==> src/rtl/phy_rx_sync_ctrl_if.sv <==
// Receive-side bundle for the PHY comma-sync controller: serial input plus
// the recovered byte, its classification pulses and the lock status.
interface phy_rx_sync_ctrl_if;
    logic       serial_in;
    logic       active;
    logic [7:0] data_out;
    logic       valid;
    logic       com_det;
    logic       idle_det;
    logic [1:0] state;

    modport master (
        output serial_in,
        input  active, data_out, valid, com_det, idle_det, state
    );

    modport slave (
        input  serial_in,
        output active, data_out, valid, com_det, idle_det, state
    );
endinterface

==> src/rtl/phy_rx_sync_ctrl.sv <==
// Comma-based byte alignment and link lock for a bit-serial PHY receiver:
// hunts for 8'hBC, confirms COM_LOCK aligned commas, drops lock after COM_TIMEOUT gaps.
module phy_rx_sync_ctrl #(
    parameter int unsigned COM_LOCK    = 4,
    parameter int unsigned COM_TIMEOUT = 16
) (
    input  logic               clk_32f,
    input  logic               rst,
    phy_rx_sync_ctrl_if.slave  rx
);

    localparam logic [7:0] LP_COM     = 8'hBC;
    localparam logic [7:0] LP_IDLE    = 8'h7C;
    localparam logic [3:0] LP_LOCK    = 4'(COM_LOCK);
    localparam logic [7:0] LP_TIMEOUT = 8'(COM_TIMEOUT);

    typedef enum logic [1:0] {
        ST_UNSYNC = 2'd0,
        ST_ALIGN  = 2'd1,
        ST_SYNC   = 2'd2,
        ST_ILLEGAL = 2'd3
    } state_t;

    state_t     r_state;
    state_t     w_state_nxt;
    // Only seven bits of history are needed: the oldest bit falls out of sr_next.
    logic [6:0] r_sr;
    logic [2:0] r_bit_cnt;
    logic [3:0] r_com_cnt;
    logic [7:0] r_gap_cnt;
    logic [7:0] r_data;
    logic       r_active;
    logic       r_valid;
    logic       r_com_det;
    logic       r_idle_det;

    logic [7:0] w_sr_next;
    logic [2:0] w_bit_nxt;
    logic [3:0] w_com_nxt;
    logic [7:0] w_gap_nxt;
    logic [7:0] w_data_nxt;
    logic       w_valid_nxt;
    logic       w_com_det_nxt;
    logic       w_idle_det_nxt;
    logic       w_boundary;
    logic       w_is_com;
    logic       w_is_idle;
    logic [3:0] w_com_inc;
    logic [7:0] w_gap_inc;

    assign w_sr_next  = {r_sr, rx.serial_in};
    assign w_boundary = (r_bit_cnt == 3'd7);
    assign w_is_com   = (w_sr_next == LP_COM);
    assign w_is_idle  = (w_sr_next == LP_IDLE);
    assign w_com_inc  = (r_com_cnt == '1) ? r_com_cnt : r_com_cnt + 4'd1;
    assign w_gap_inc  = (r_gap_cnt == '1) ? r_gap_cnt : r_gap_cnt + 8'd1;

    always_ff @(posedge clk_32f or posedge rst) begin
        if (rst) begin
            r_state    <= ST_UNSYNC;
            r_sr       <= '0;
            r_bit_cnt  <= '0;
            r_com_cnt  <= '0;
            r_gap_cnt  <= '0;
            r_data     <= '0;
            r_active   <= 1'b0;
            r_valid    <= 1'b0;
            r_com_det  <= 1'b0;
            r_idle_det <= 1'b0;
        end else begin
            r_state    <= w_state_nxt;
            r_sr       <= w_sr_next[6:0];
            r_bit_cnt  <= w_bit_nxt;
            r_com_cnt  <= w_com_nxt;
            r_gap_cnt  <= w_gap_nxt;
            r_data     <= w_data_nxt;
            r_active   <= (w_state_nxt == ST_SYNC);
            r_valid    <= w_valid_nxt;
            r_com_det  <= w_com_det_nxt;
            r_idle_det <= w_idle_det_nxt;
        end
    end

    always_comb begin
        w_state_nxt    = r_state;
        w_bit_nxt      = r_bit_cnt + 3'd1;
        w_com_nxt      = r_com_cnt;
        w_gap_nxt      = r_gap_cnt;
        w_data_nxt     = r_data;
        w_valid_nxt    = 1'b0;
        w_com_det_nxt  = 1'b0;
        w_idle_det_nxt = 1'b0;

        unique case (r_state)
            ST_UNSYNC: begin
                w_bit_nxt = '0;
                w_com_nxt = '0;
                w_gap_nxt = '0;
                if (w_is_com) begin
                    w_state_nxt = ST_ALIGN;
                    w_com_nxt   = 4'd1;
                end
            end

            ST_ALIGN: begin
                if (w_boundary) begin
                    w_data_nxt = w_sr_next;
                    if (w_is_com) begin
                        w_com_nxt     = w_com_inc;
                        w_com_det_nxt = 1'b1;
                        if (w_com_inc == LP_LOCK) begin
                            w_state_nxt = ST_SYNC;
                            w_gap_nxt   = '0;
                        end
                    end else begin
                        w_state_nxt = ST_UNSYNC;
                        w_com_nxt   = '0;
                    end
                end
            end

            ST_SYNC: begin
                if (w_boundary) begin
                    w_data_nxt = w_sr_next;
                    if (w_is_com) begin
                        w_gap_nxt     = '0;
                        w_com_det_nxt = 1'b1;
                    end else begin
                        w_gap_nxt = w_gap_inc;
                        // The byte that exhausts the gap budget is dropped silently.
                        if (w_gap_inc == LP_TIMEOUT) begin
                            w_state_nxt = ST_UNSYNC;
                        end else if (w_is_idle) begin
                            w_idle_det_nxt = 1'b1;
                        end else begin
                            w_valid_nxt = 1'b1;
                        end
                    end
                end
            end

            default: begin
                w_state_nxt = ST_UNSYNC;
                w_bit_nxt   = '0;
                w_com_nxt   = '0;
                w_gap_nxt   = '0;
            end
        endcase
    end

    assign rx.state    = r_state;
    assign rx.active   = r_active;
    assign rx.data_out = r_data;
    assign rx.valid    = r_valid;
    assign rx.com_det  = r_com_det;
    assign rx.idle_det = r_idle_det;

endmodule

==> src/flat_wrapper.sv <==
// flat-port wrapper written by rule: the top's interface ports become plain ports
module phy_rx_sync_ctrl_flat 
#(
    parameter int unsigned COM_LOCK    = 4,
    parameter int unsigned COM_TIMEOUT = 16
)
  (clk_32f, rst, rx_serial_in, rx_active, rx_data_out, rx_valid, rx_com_det, rx_idle_det, rx_state);
  phy_rx_sync_ctrl_if rx_i ();
  input  logic clk_32f;
  input  logic rst;
  input wire logic [$bits(rx_i.serial_in)-1:0] rx_serial_in;
  output wire logic [$bits(rx_i.active)-1:0] rx_active;
  output wire logic [$bits(rx_i.data_out)-1:0] rx_data_out;
  output wire logic [$bits(rx_i.valid)-1:0] rx_valid;
  output wire logic [$bits(rx_i.com_det)-1:0] rx_com_det;
  output wire logic [$bits(rx_i.idle_det)-1:0] rx_idle_det;
  output wire logic [$bits(rx_i.state)-1:0] rx_state;
  assign rx_i.serial_in = rx_serial_in;
  assign rx_active = rx_i.active;
  assign rx_data_out = rx_i.data_out;
  assign rx_valid = rx_i.valid;
  assign rx_com_det = rx_i.com_det;
  assign rx_idle_det = rx_i.idle_det;
  assign rx_state = rx_i.state;
  phy_rx_sync_ctrl #(.COM_LOCK(COM_LOCK), .COM_TIMEOUT(COM_TIMEOUT)) u_core (.clk_32f(clk_32f), .rst(rst), .rx(rx_i));
endmodule
==> config.mk <==
export PLATFORM = ihp-sg13g2
export DESIGN_NAME = phy_rx_sync_ctrl_flat
export DESIGN_NICKNAME = d
export VERILOG_FILES = /design/src/rtl/phy_rx_sync_ctrl_if.sv /design/src/rtl/phy_rx_sync_ctrl.sv /design/src/flat_wrapper.sv
export SDC_FILE = /design/constraint.sdc
export NUM_CORES = 1
export LEC_CHECK = 0
export BUFFER_PORTS_ARGS = -buffer_cell sg13g2_buf_2
export CORE_MARGIN = 20
export CORE_UTILIZATION = 38
export DETAILED_ROUTE_END_ITERATION = 16
export SETUP_SLACK_MARGIN = 0.2
export SLEW_MARGIN = 30
export SYNTH_ARGS = -nofsm -noshare
export SYNTH_HDL_FRONTEND = slang
export SYNTH_SLANG_ARGS = --single-unit
export TNS_END_PERCENT = 100
==> constraint.sdc <==
create_clock -name clk_32f -period 1.07 [get_ports clk_32f]
set_input_delay 0.0535 -clock clk_32f [delete_from_list [all_inputs] [get_ports clk_32f]]
set_output_delay 0.0535 -clock clk_32f [all_outputs]
set_load 0.01 [all_outputs]
* After elaboration in Yosys (flattened, before gate mapping)
Index checks and enable logic that the tools add are counted.
Widths: inputs -> output; s select.
** Cells by class
- $add $sub $neg :: 3
- Multiply operators :: 0
- Divide/modulo/power cells :: 0
- $lt $le $gt $ge :: 0
- Equal/unequal tests :: 14
- Shift-type cells :: 0
- Muxes and demuxes :: 34
- Bitwise operators :: 1
- Reduce and logical (&&, ||, !) cells :: 5
** Operators with widths (number)
- $mux 8 :: 6
- $eq 8x8->1 const B :: 2
- $pmux 8 s2 :: 1
- $mux 1 :: 14
- $mux 2 :: 7
- $mux 4 :: 3
- $pmux 4 s3 :: 1
- $add 8x1->8 const B :: 1
- $eq 8x5->1 const B :: 1
- $eq 8x7->1 const B :: 1
- $ne 2x1->1 const B :: 4
- $pmux 2 s3 :: 1
- $add 4x1->4 const B :: 1
- $eq 2x2->1 const B :: 2
- $eq 4x3->1 const B :: 1
- $eq 4x4->1 const B :: 1
- $reduce_and 2->1 :: 2
- $reduce_and 4->1 :: 1
- $add 3x1->3 const B :: 1
- $eq 3x3->1 const B :: 1
- $mux 3 :: 1
- $eq 2x1->1 const B :: 1
- $logic_not 2->1 :: 1
- $reduce_or 2->1 :: 1
- $not 1->1 :: 1
** Storage, ports and cells
- Register bits :: 36
- Latch bits :: 0
- Bits in writable memories :: 0
- ROM bits :: 0
- Bits of input ports :: 3
- Output and inout port bits :: 14
- Logic and storage cells :: 67
- Memories kept :: 0

* Depth between registers and ports, before layout
Gate-level depths: netlist of run 1.
- Depth in word-level cells :: 8
- Depth in mapped cells :: 7
- Depth with buffers taken out :: 5

* Worst setup path before layout of run 1
No wires, ideal clock.
- Path kind :: register to register
- Start :: reg u_core.r_state[1] (netlist: u_core.rx.state[1])
- End :: reg u_core.r_gap_cnt[5]
- Setup time :: 0.123 ns
- Data arrival time :: 0.894 ns
- Required time :: 0.947 ns
- Setup slack :: 0.053 ns
- Cell stages (with the launch flop) :: 8
- Buffers on the path :: 2
- Clock period less this slack :: 1.017 ns
- Cells stage by stage :: dfrbpq_1 > buf_8 > nor2b_2 > and2_1 > and2_2 > buf_8 > nand3_1 > a21oi_1
** Between the ends
- Word-level cells in the longest chain between the ends :: 3
- Elaborated cells between the ends (all ways) :: 8
- Classes of those cells :: eq/ne (6); mux (1); reduce/logical (1)
** Ends and longest elaborated chain
- start, declared :: line phy_rx_sync_ctrl.sv:24 : state_t r_state;
- start signal, assigned :: line phy_rx_sync_ctrl.sv:71 : r_state <= w_state_nxt;
- $eq 2x2->1 or $eq 2x1->1 (tied branches) :: line phy_rx_sync_ctrl.sv:94 : unique case (r_state)
- $ne 2x1->1 (no source line)
- $reduce_and 4->1 (no source line)
- end signal, assigned :: line phy_rx_sync_ctrl.sv:75 : r_gap_cnt <= w_gap_nxt;
- end, declared :: line phy_rx_sync_ctrl.sv:30 : logic [7:0] r_gap_cnt;
Several ways; a longest one is shown, not always the timed one.
A chain may end at the register's enable or synchronous reset.

* Worst setup path in the final report of run 1
- Start :: reg u_core.r_sr[0]
- End :: reg u_core.r_gap_cnt[2]
** Between the ends
- Word-level cells in the longest chain between the ends :: 4
- Elaborated cells between the ends (all ways) :: 6
- Classes of those cells :: eq/ne (2); mux (3); reduce/logical (1)
** Ends and longest elaborated chain
- start, declared :: line phy_rx_sync_ctrl.sv:27 : logic [6:0] r_sr;
- start signal, assigned :: line phy_rx_sync_ctrl.sv:72 : r_sr <= w_sr_next[6:0];
- $eq 8x8->1 (*) :: line phy_rx_sync_ctrl.sv:53 : assign w_is_com = (w_sr_next == LP_COM);
- $mux 8 :: line phy_rx_sync_ctrl.sv:125 : if (w_is_com) begin
- $mux 8 :: line phy_rx_sync_ctrl.sv:123 : if (w_boundary) begin
- $pmux 8 s2 :: line phy_rx_sync_ctrl.sv:94
Every way passes the cells marked *; elsewhere a longest branch is shown, timed or not. The select of a mux whose other input is x is not followed.

==> results.toml, run 1 <==
[yosys]
yosysWarnings = 1
syn_nets = 161
synth-seq-cells = 35
synth_area_leader_cell = "dfrbpq_1"
syn_area_um2 = 2970
synth_cell_types = 33
synth.avg_cell_area_um2 = 18.8
synth.most_common_cell = "dfrbpq_1"
synth_top_area_share_pct = 57.7
syn_inst = 158
synth_seq_area_share_pct = 57.7
synthTopCellsByCount = "dfrbpq_1 (35), a21oi_1 (17), o21ai_1 (13)"
synth.area.top_cells = "dfrbpq_1 (58%), a21oi_1 (5.2%), mux2_1 (4.9%)"
synthFlopType = "dfrbpq_1"

[setup_path]
path_cells = "or2_1, or4_1, and2_2, buf_8, a21oi_2, o21ai_1"
crit_path_start_kind = "register"
cp_max_fo = 8
cp_slowest_cell = "or4_1"
crit_buf_inv = 1
critPathKind = "register to register"
arrival_ns = 1.12
endpoint_kind = "register"
slowest_delay_ns = 0.23
required_ns = 1.18
crit_family = "simple AND/OR/NAND/NOR gates"

[flow_run]
maxCapViolCount = 0

[floorplanning]
rows = 22
ios = 17
die_w_um = 128
dieArea_um2 = 16500
die_y_um = 128
nWellTaps = 0
core_um2 = 7300
start_util_pct = 40.7

[final_layout]
final_util_pct = 52.1
layout.cells.non_filler = 237
syn_to_final_growth_pct = 27.9
layout-drive-gt1-share_pct = 32.1
diodes = 0
fin_nets = 235

[pwr]
total_power_mw = 2.59
ir_drop_mv = 4.93
leakagePower_nw = 233
power.density_nw_per_um2 = 681

[detailed_routing]
vias = 1417
drt_first_pass_iters = 4
viasPerCell = 5.98
drtAntennaViolNets = 0
routed_wl_um = 5450
wire_per_inst_um = 23.0
drcViolationCount = 0
drt_iter0_drc = 61

[clock_network]
cts_tree = "done"
clkTransAtPathRegs_ns = 0.04
cts-root-buf = "buf_4"
cts_max_level = 3
clockBufferDepth = 2
clock_latency_ns = 0.23
cts.sinks = 35
cts_buffers = 9

[global_route]
grt_max_degree = 9
grt_overflow_total = 0
grt_pass1_wl_um = 8500
track_usage_pct = 4.75
antenna_found_initial = 0
grt_pass1_vias = 1353

[sta]
clock_skew_ns = 0.00563
min_period_over_period_pct = 95.1
holdWs_ns = -0.0726
rsz0062_at_grt = "true"
fmax_mhz = 983
hold_viol_final = 1
setup_viol = 0
setup_ws_ns = 0.0526
tightest_slew_ns = 0.246
slew_headroom_pct = 90.2
drv_slew = 0
fin_tns_setup_ns = 0
post-route-min-period_ns = 1.02
drv_fanout = 0

[run_status]
failed_checks = "negative hold slack"
status = "finished, violations left"

[placement]
portBuffers = 16
place_ws_ns = 0.0139
dpl.cell_count = 190
place_congestion = 0.479
dp_hpwl_um = 3700

[worst_hold_path]
hold_class = "input pin to register"
[cells in the final DEF (no fill, tap or decap), types with 2 or more instances in the layout]
cell type	count
a21oi_2	11
buf_8	4
nand2_1	6
xnor2_1	2
and2_2	2
a21oi_1	8
nor3_2	2
nor2_2	3
and2_1	2
nand2b_1	7
buf_4	11
nor4_2	3
nor2_1	7
buf_1	43
inv_1	17
o21ai_1	13
a22oi_1	3
dfrbpq_2	10
nand2_2	3
mux2_1	7
dfrbpq_1	25
mux2_2	2
nand3_1	4
nand4_1	7
or2_1	3
buf_2	22
[kinds of logic (layout without fill, tap and decap cells)]
group,count (synthesis),after routing,share of synthesized area (%)
xor+xnor,3,3,1.46
mux,9,9,5.55
buf+inv,18,97,5.31
flops,35,35,57.7
simple gates,56,56,17.9
compound gates,37,37,12.1
[final timing paths]
kind	endpoint	cells past startpoint	slack [ns]	start
min in group asynchronous	u_core.r_gap_cnt[5]$_DFFE_PP0P_	2	0.21	rst
max reg2reg	u_core.r_gap_cnt[2]$_DFFE_PP0P_	6	0.05	u_core.r_sr[0]$_DFF_PP0_
max in group asynchronous	u_core.r_com_cnt[3]$_DFFE_PP0P_	3	0.56	rst
min	u_core.r_sr[0]$_DFF_PP0_	1	-0.07	rx_serial_in
min reg2reg	u_core.r_sr[5]$_DFF_PP0_	0	0.23	u_core.r_sr[4]$_DFF_PP0_
max	u_core.r_gap_cnt[2]$_DFFE_PP0P_	6	0.05	u_core.r_sr[0]$_DFF_PP0_
[per-stage QoR]
stage | hold WS, ns | cell area (um2)
CTS | -0.0796 | 3610
finish | -0.0726 | 3800
floorplan | 0.0857 | 2990
detailed placement | 0.161 | 3270
global route | -0.0959 | 3800
global placement | 0.158 | 3270
[sequential cells by signal, indices dropped and copies added (netlist names)]
register and cells:
u_core.rx.state 2, u_core.r_sr 7, u_core.r_bit_cnt 3, u_core.rx.idle_det 1
u_core.r_gap_cnt 8, u_core.rx.com_det 1, u_core.rx.valid 1, u_core.rx.data_out 8
u_core.r_com_cnt 4
[layout make-up]
cell class                 instances  area, um2
clock buffer                      11        145
clock inverter                     5       27.2
fill                             438       3500
inverter                          12       65.3
multi-input combinational        105       1210
sequential                        35       1730
timing repair buffer              69        621
[power by group]
group / switching (mW) / total, mW / internal (mW)
sequential: 0.0128 / 1.80 / 1.79
combinational: 0.0698 / 0.126 / 0.0562
clock: 0.323 / 0.666 / 0.343
total: 0.405 / 2.59 / 2.19
[layer usage]
layer	wire length, um	GRT usage [%]	vias up
Metal1	-	-	735
Metal2	3150	13.2	637
Metal3	2130	6.62	45
Metal4	169	0	0
Metal5	0	0	-
[what timing repair did]
item / 4_1_cts / 5_1_grt
endpoints found under the hold margin: 1 / 1
setup buffers: 17 / 14
resized for setup: 13 / 21
setup endpoints to repair: 24 / 25
pin swaps: 10 / 20
Note: power is estimated with default switching activity, not from simulation.
==> run 2: changes to the inputs <==
- CORE_ASPECT_RATIO: unset -> 0.75
- SLEW_MARGIN: 30 -> 20
==> run 2 against run 1 <==
  * First-iteration DRC count increased by 61%
  * Global-route usage is essentially flat
  * Die area rose by 0.44%
  * Sequential cell count unchanged
  * Worst setup slack got worse by 0.044 ns
  * Critical path type unchanged
  * Fmax down 4.2%
  * Core utilization grew 1.5 points
  * Critical endpoint is now u_core.rx.state[0]$_DFF_PP0_
  * The run now ends clean
==> results.toml, run 2 (synthesis results as in run 1) <==
[pwr]
power.internal_mw = 2.19
p_sw_uw = 402
p_sw_share_pct = 15.5
leakagePower_nw = 237
pwr-share-comb_pct = 5.4
p_seq_share_pct = 69.4
power.density_nw_per_um2 = 663
clock_power_share_pct = 25.2
ir_drop_mv = 6.51

[setup_path]
endpoint_kind = "register"
crit_path_start_kind = "register"
cp_common_cell = "buf_8"
slowest_delay_ns = 0.25
crit_family = "simple AND/OR/NAND/NOR gates"
crit_buf_inv = 3
arrival_ns = 1.16
cp_slowest_cell = "or4_1"
path_cells = "nand2b_1, or4_1, buf_8, buf_1, buf_8, a21o_1, a21oi_2"
required_ns = 1.17
critPathKind = "register to register"
cp_max_fo = 3

[final_layout]
syn_to_final_growth_pct = 31.7
layout-drive-gt1-share_pct = 31.7
n_fill_cell = 388
final_area_um2 = 3920
fin_nets = 250
layout_commonest_cell = "buf_1"
area.sequential_um2 = 1740
multi_input_area_um2 = 1200
final_cell_mix = "buf_1 (54), buf_2 (26), dfrbpq_1 (23)"
diodes = 0

[clock_network]
cts_max_level = 3
clkTransAtPathRegs_ns = 0.04
cts_buffers = 9
clock_latency_ns = 0.22
clockBufferDepth = 2
cts-root-buf = "buf_4"
cts_tree = "done"
cts.sinks = 35

[floorplanning]
die_y_um = 117
nWellTaps = 0
start_util_pct = 40.7
ios = 17
dieArea_um2 = 16600
rows = 19
core_um2 = 7310
die_w_um = 142

[detailed_routing]
drt_first_pass_iters = 4
wire_per_inst_um = 23.1
routed_wl_um = 5810
drcViolationCount = 0
wl_metal4_um = 247
drtAntennaViolNets = 0
metal3_length_um = 2340
wl_metal2_um = 3230
vias = 1506
drt_iter0_drc = 98
viasPerCell = 5.98

[sta]
rsz0062_at_grt = "true"
min_period_over_period_pct = 99.2
slew_headroom_pct = 91.0
clock_skew_ns = 0.00682
drv_fanout = 0
post-route-min-period_ns = 1.06
hold_viol_final = 0
holdWs_ns = 0.0638
fmax_mhz = 942
setup_viol = 0
tightest_slew_ns = 0.226
drv_slew = 0

[placement]
portBuffers = 16
dpl_cell_area_um2 = 3290
place_congestion = 0.461
dp_hpwl_um = 3720

[global_route]
antenna_found_initial = 0
grt_pass1_vias = 1466
grt_pass1_wl_um = 8750
track_usage_pct = 4.72
grt_overflow_total = 0
grt_max_degree = 9

[flow_run]
maxCapViolCount = 0

[run_status]
status = "finished, final reports clean"

[worst_hold_path]
hold_class = "input pin to register"
[run 2: changes by cell type in the layout (fill, tap and decap cells not counted), moves of 2 or more]
cell,change
buf_1,+11
nand2_1,-2
buf_2,+4
nand2_2,+2
dfrbpq_2,+2
dfrbpq_1,-2
[run 2: metrics by stage]
step | setup TNS, ns | worst slack (ns) | util (%) | power, mW | instances
after floorplan | 0 | 0.0803 | - | 1.87 | 158
after global placement | 0 | 0.0349 | 45.0 | 1.91 | 195
after detailed placement | 0 | 0.00376 | 45.0 | 1.92 | 195
after CTS | 0 | 0.0473 | 51.4 | 2.60 | 236
after global routing | -0.488 | -0.0789 | 53.6 | 2.68 | 252
final | 0 | 0.00833 | 53.6 | 2.60 | 252
[run 2: repair_timing]
item,CTS,global route
endpoints found under the setup margin,24,27
setup buffers,24,16
hold endpoints to repair,1,0
pin swaps,26,15
hold buffers,1,0
gates resized for setup,25,10
[run 2: layout make-up]
class | instances | share of cell area, %
clock buffers | 11 | 3.71
clock inverters | 5 | 0.695
repair buffers | 84 | 18.9
flip-flops and latches | 35 | 44.3
inverters | 12 | 1.67
multi-input cells | 105 | 30.7
[run 2: power groups by stage]
stage / clock [mW] / combinational, mW / sequential (mW)
after global placement: 0 / 0.0974 / 1.82
after CTS: 0.672 / 0.134 / 1.80
after detailed placement: 0 / 0.101 / 1.82
after global routing: 0.728 / 0.155 / 1.80
final: 0.655 / 0.141 / 1.80
after floorplan: 0 / 0.0570 / 1.82
[run 2: worst register-to-register path: stages (launching register included)]
cell and delay (ns):
dfrbpq_2 0.19, nand2b_1 0.08, or4_1 0.25, buf_8 0.09
buf_1 0.07, buf_8 0.08, a21o_1 0.12, a21oi_2 0.06
[run 2: path summary, 6_finish.rpt]
kind / start / to / slack, ns / depth (start not counted)
max in group asynchronous: rst / u_core.r_gap_cnt[7]$_DFFE_PP0P_ / 0.61 / 4
worst min register to register: u_core.r_sr[3]$_DFF_PP0_ / u_core.r_sr[4]$_DFF_PP0_ / 0.23 / 0
worst max-delay path: u_core.r_sr[6]$_DFF_PP0_ / u_core.rx.state[0]$_DFF_PP0_ / 0.008 / 7
min in group asynchronous: rst / u_core.rx.data_out[1]$_DFFE_PP0P_ / 0.09 / 2
worst max register to register: u_core.r_sr[6]$_DFF_PP0_ / u_core.rx.state[0]$_DFF_PP0_ / 0.008 / 7
worst min-delay path: rx_serial_in / u_core.rx.data_out[0]$_DFFE_PP0P_ / 0.06 / 2
[run 2: routing by layer]
layer   vias to the layer above  global-route usage [%]  part of all wire, %
Metal5                        -                       0                    0
Metal4                        0                       0                  4.2
Metal3                       48                    7.09                   40
Metal2                      691                    12.4                   55
Metal1                      767                       -                    -
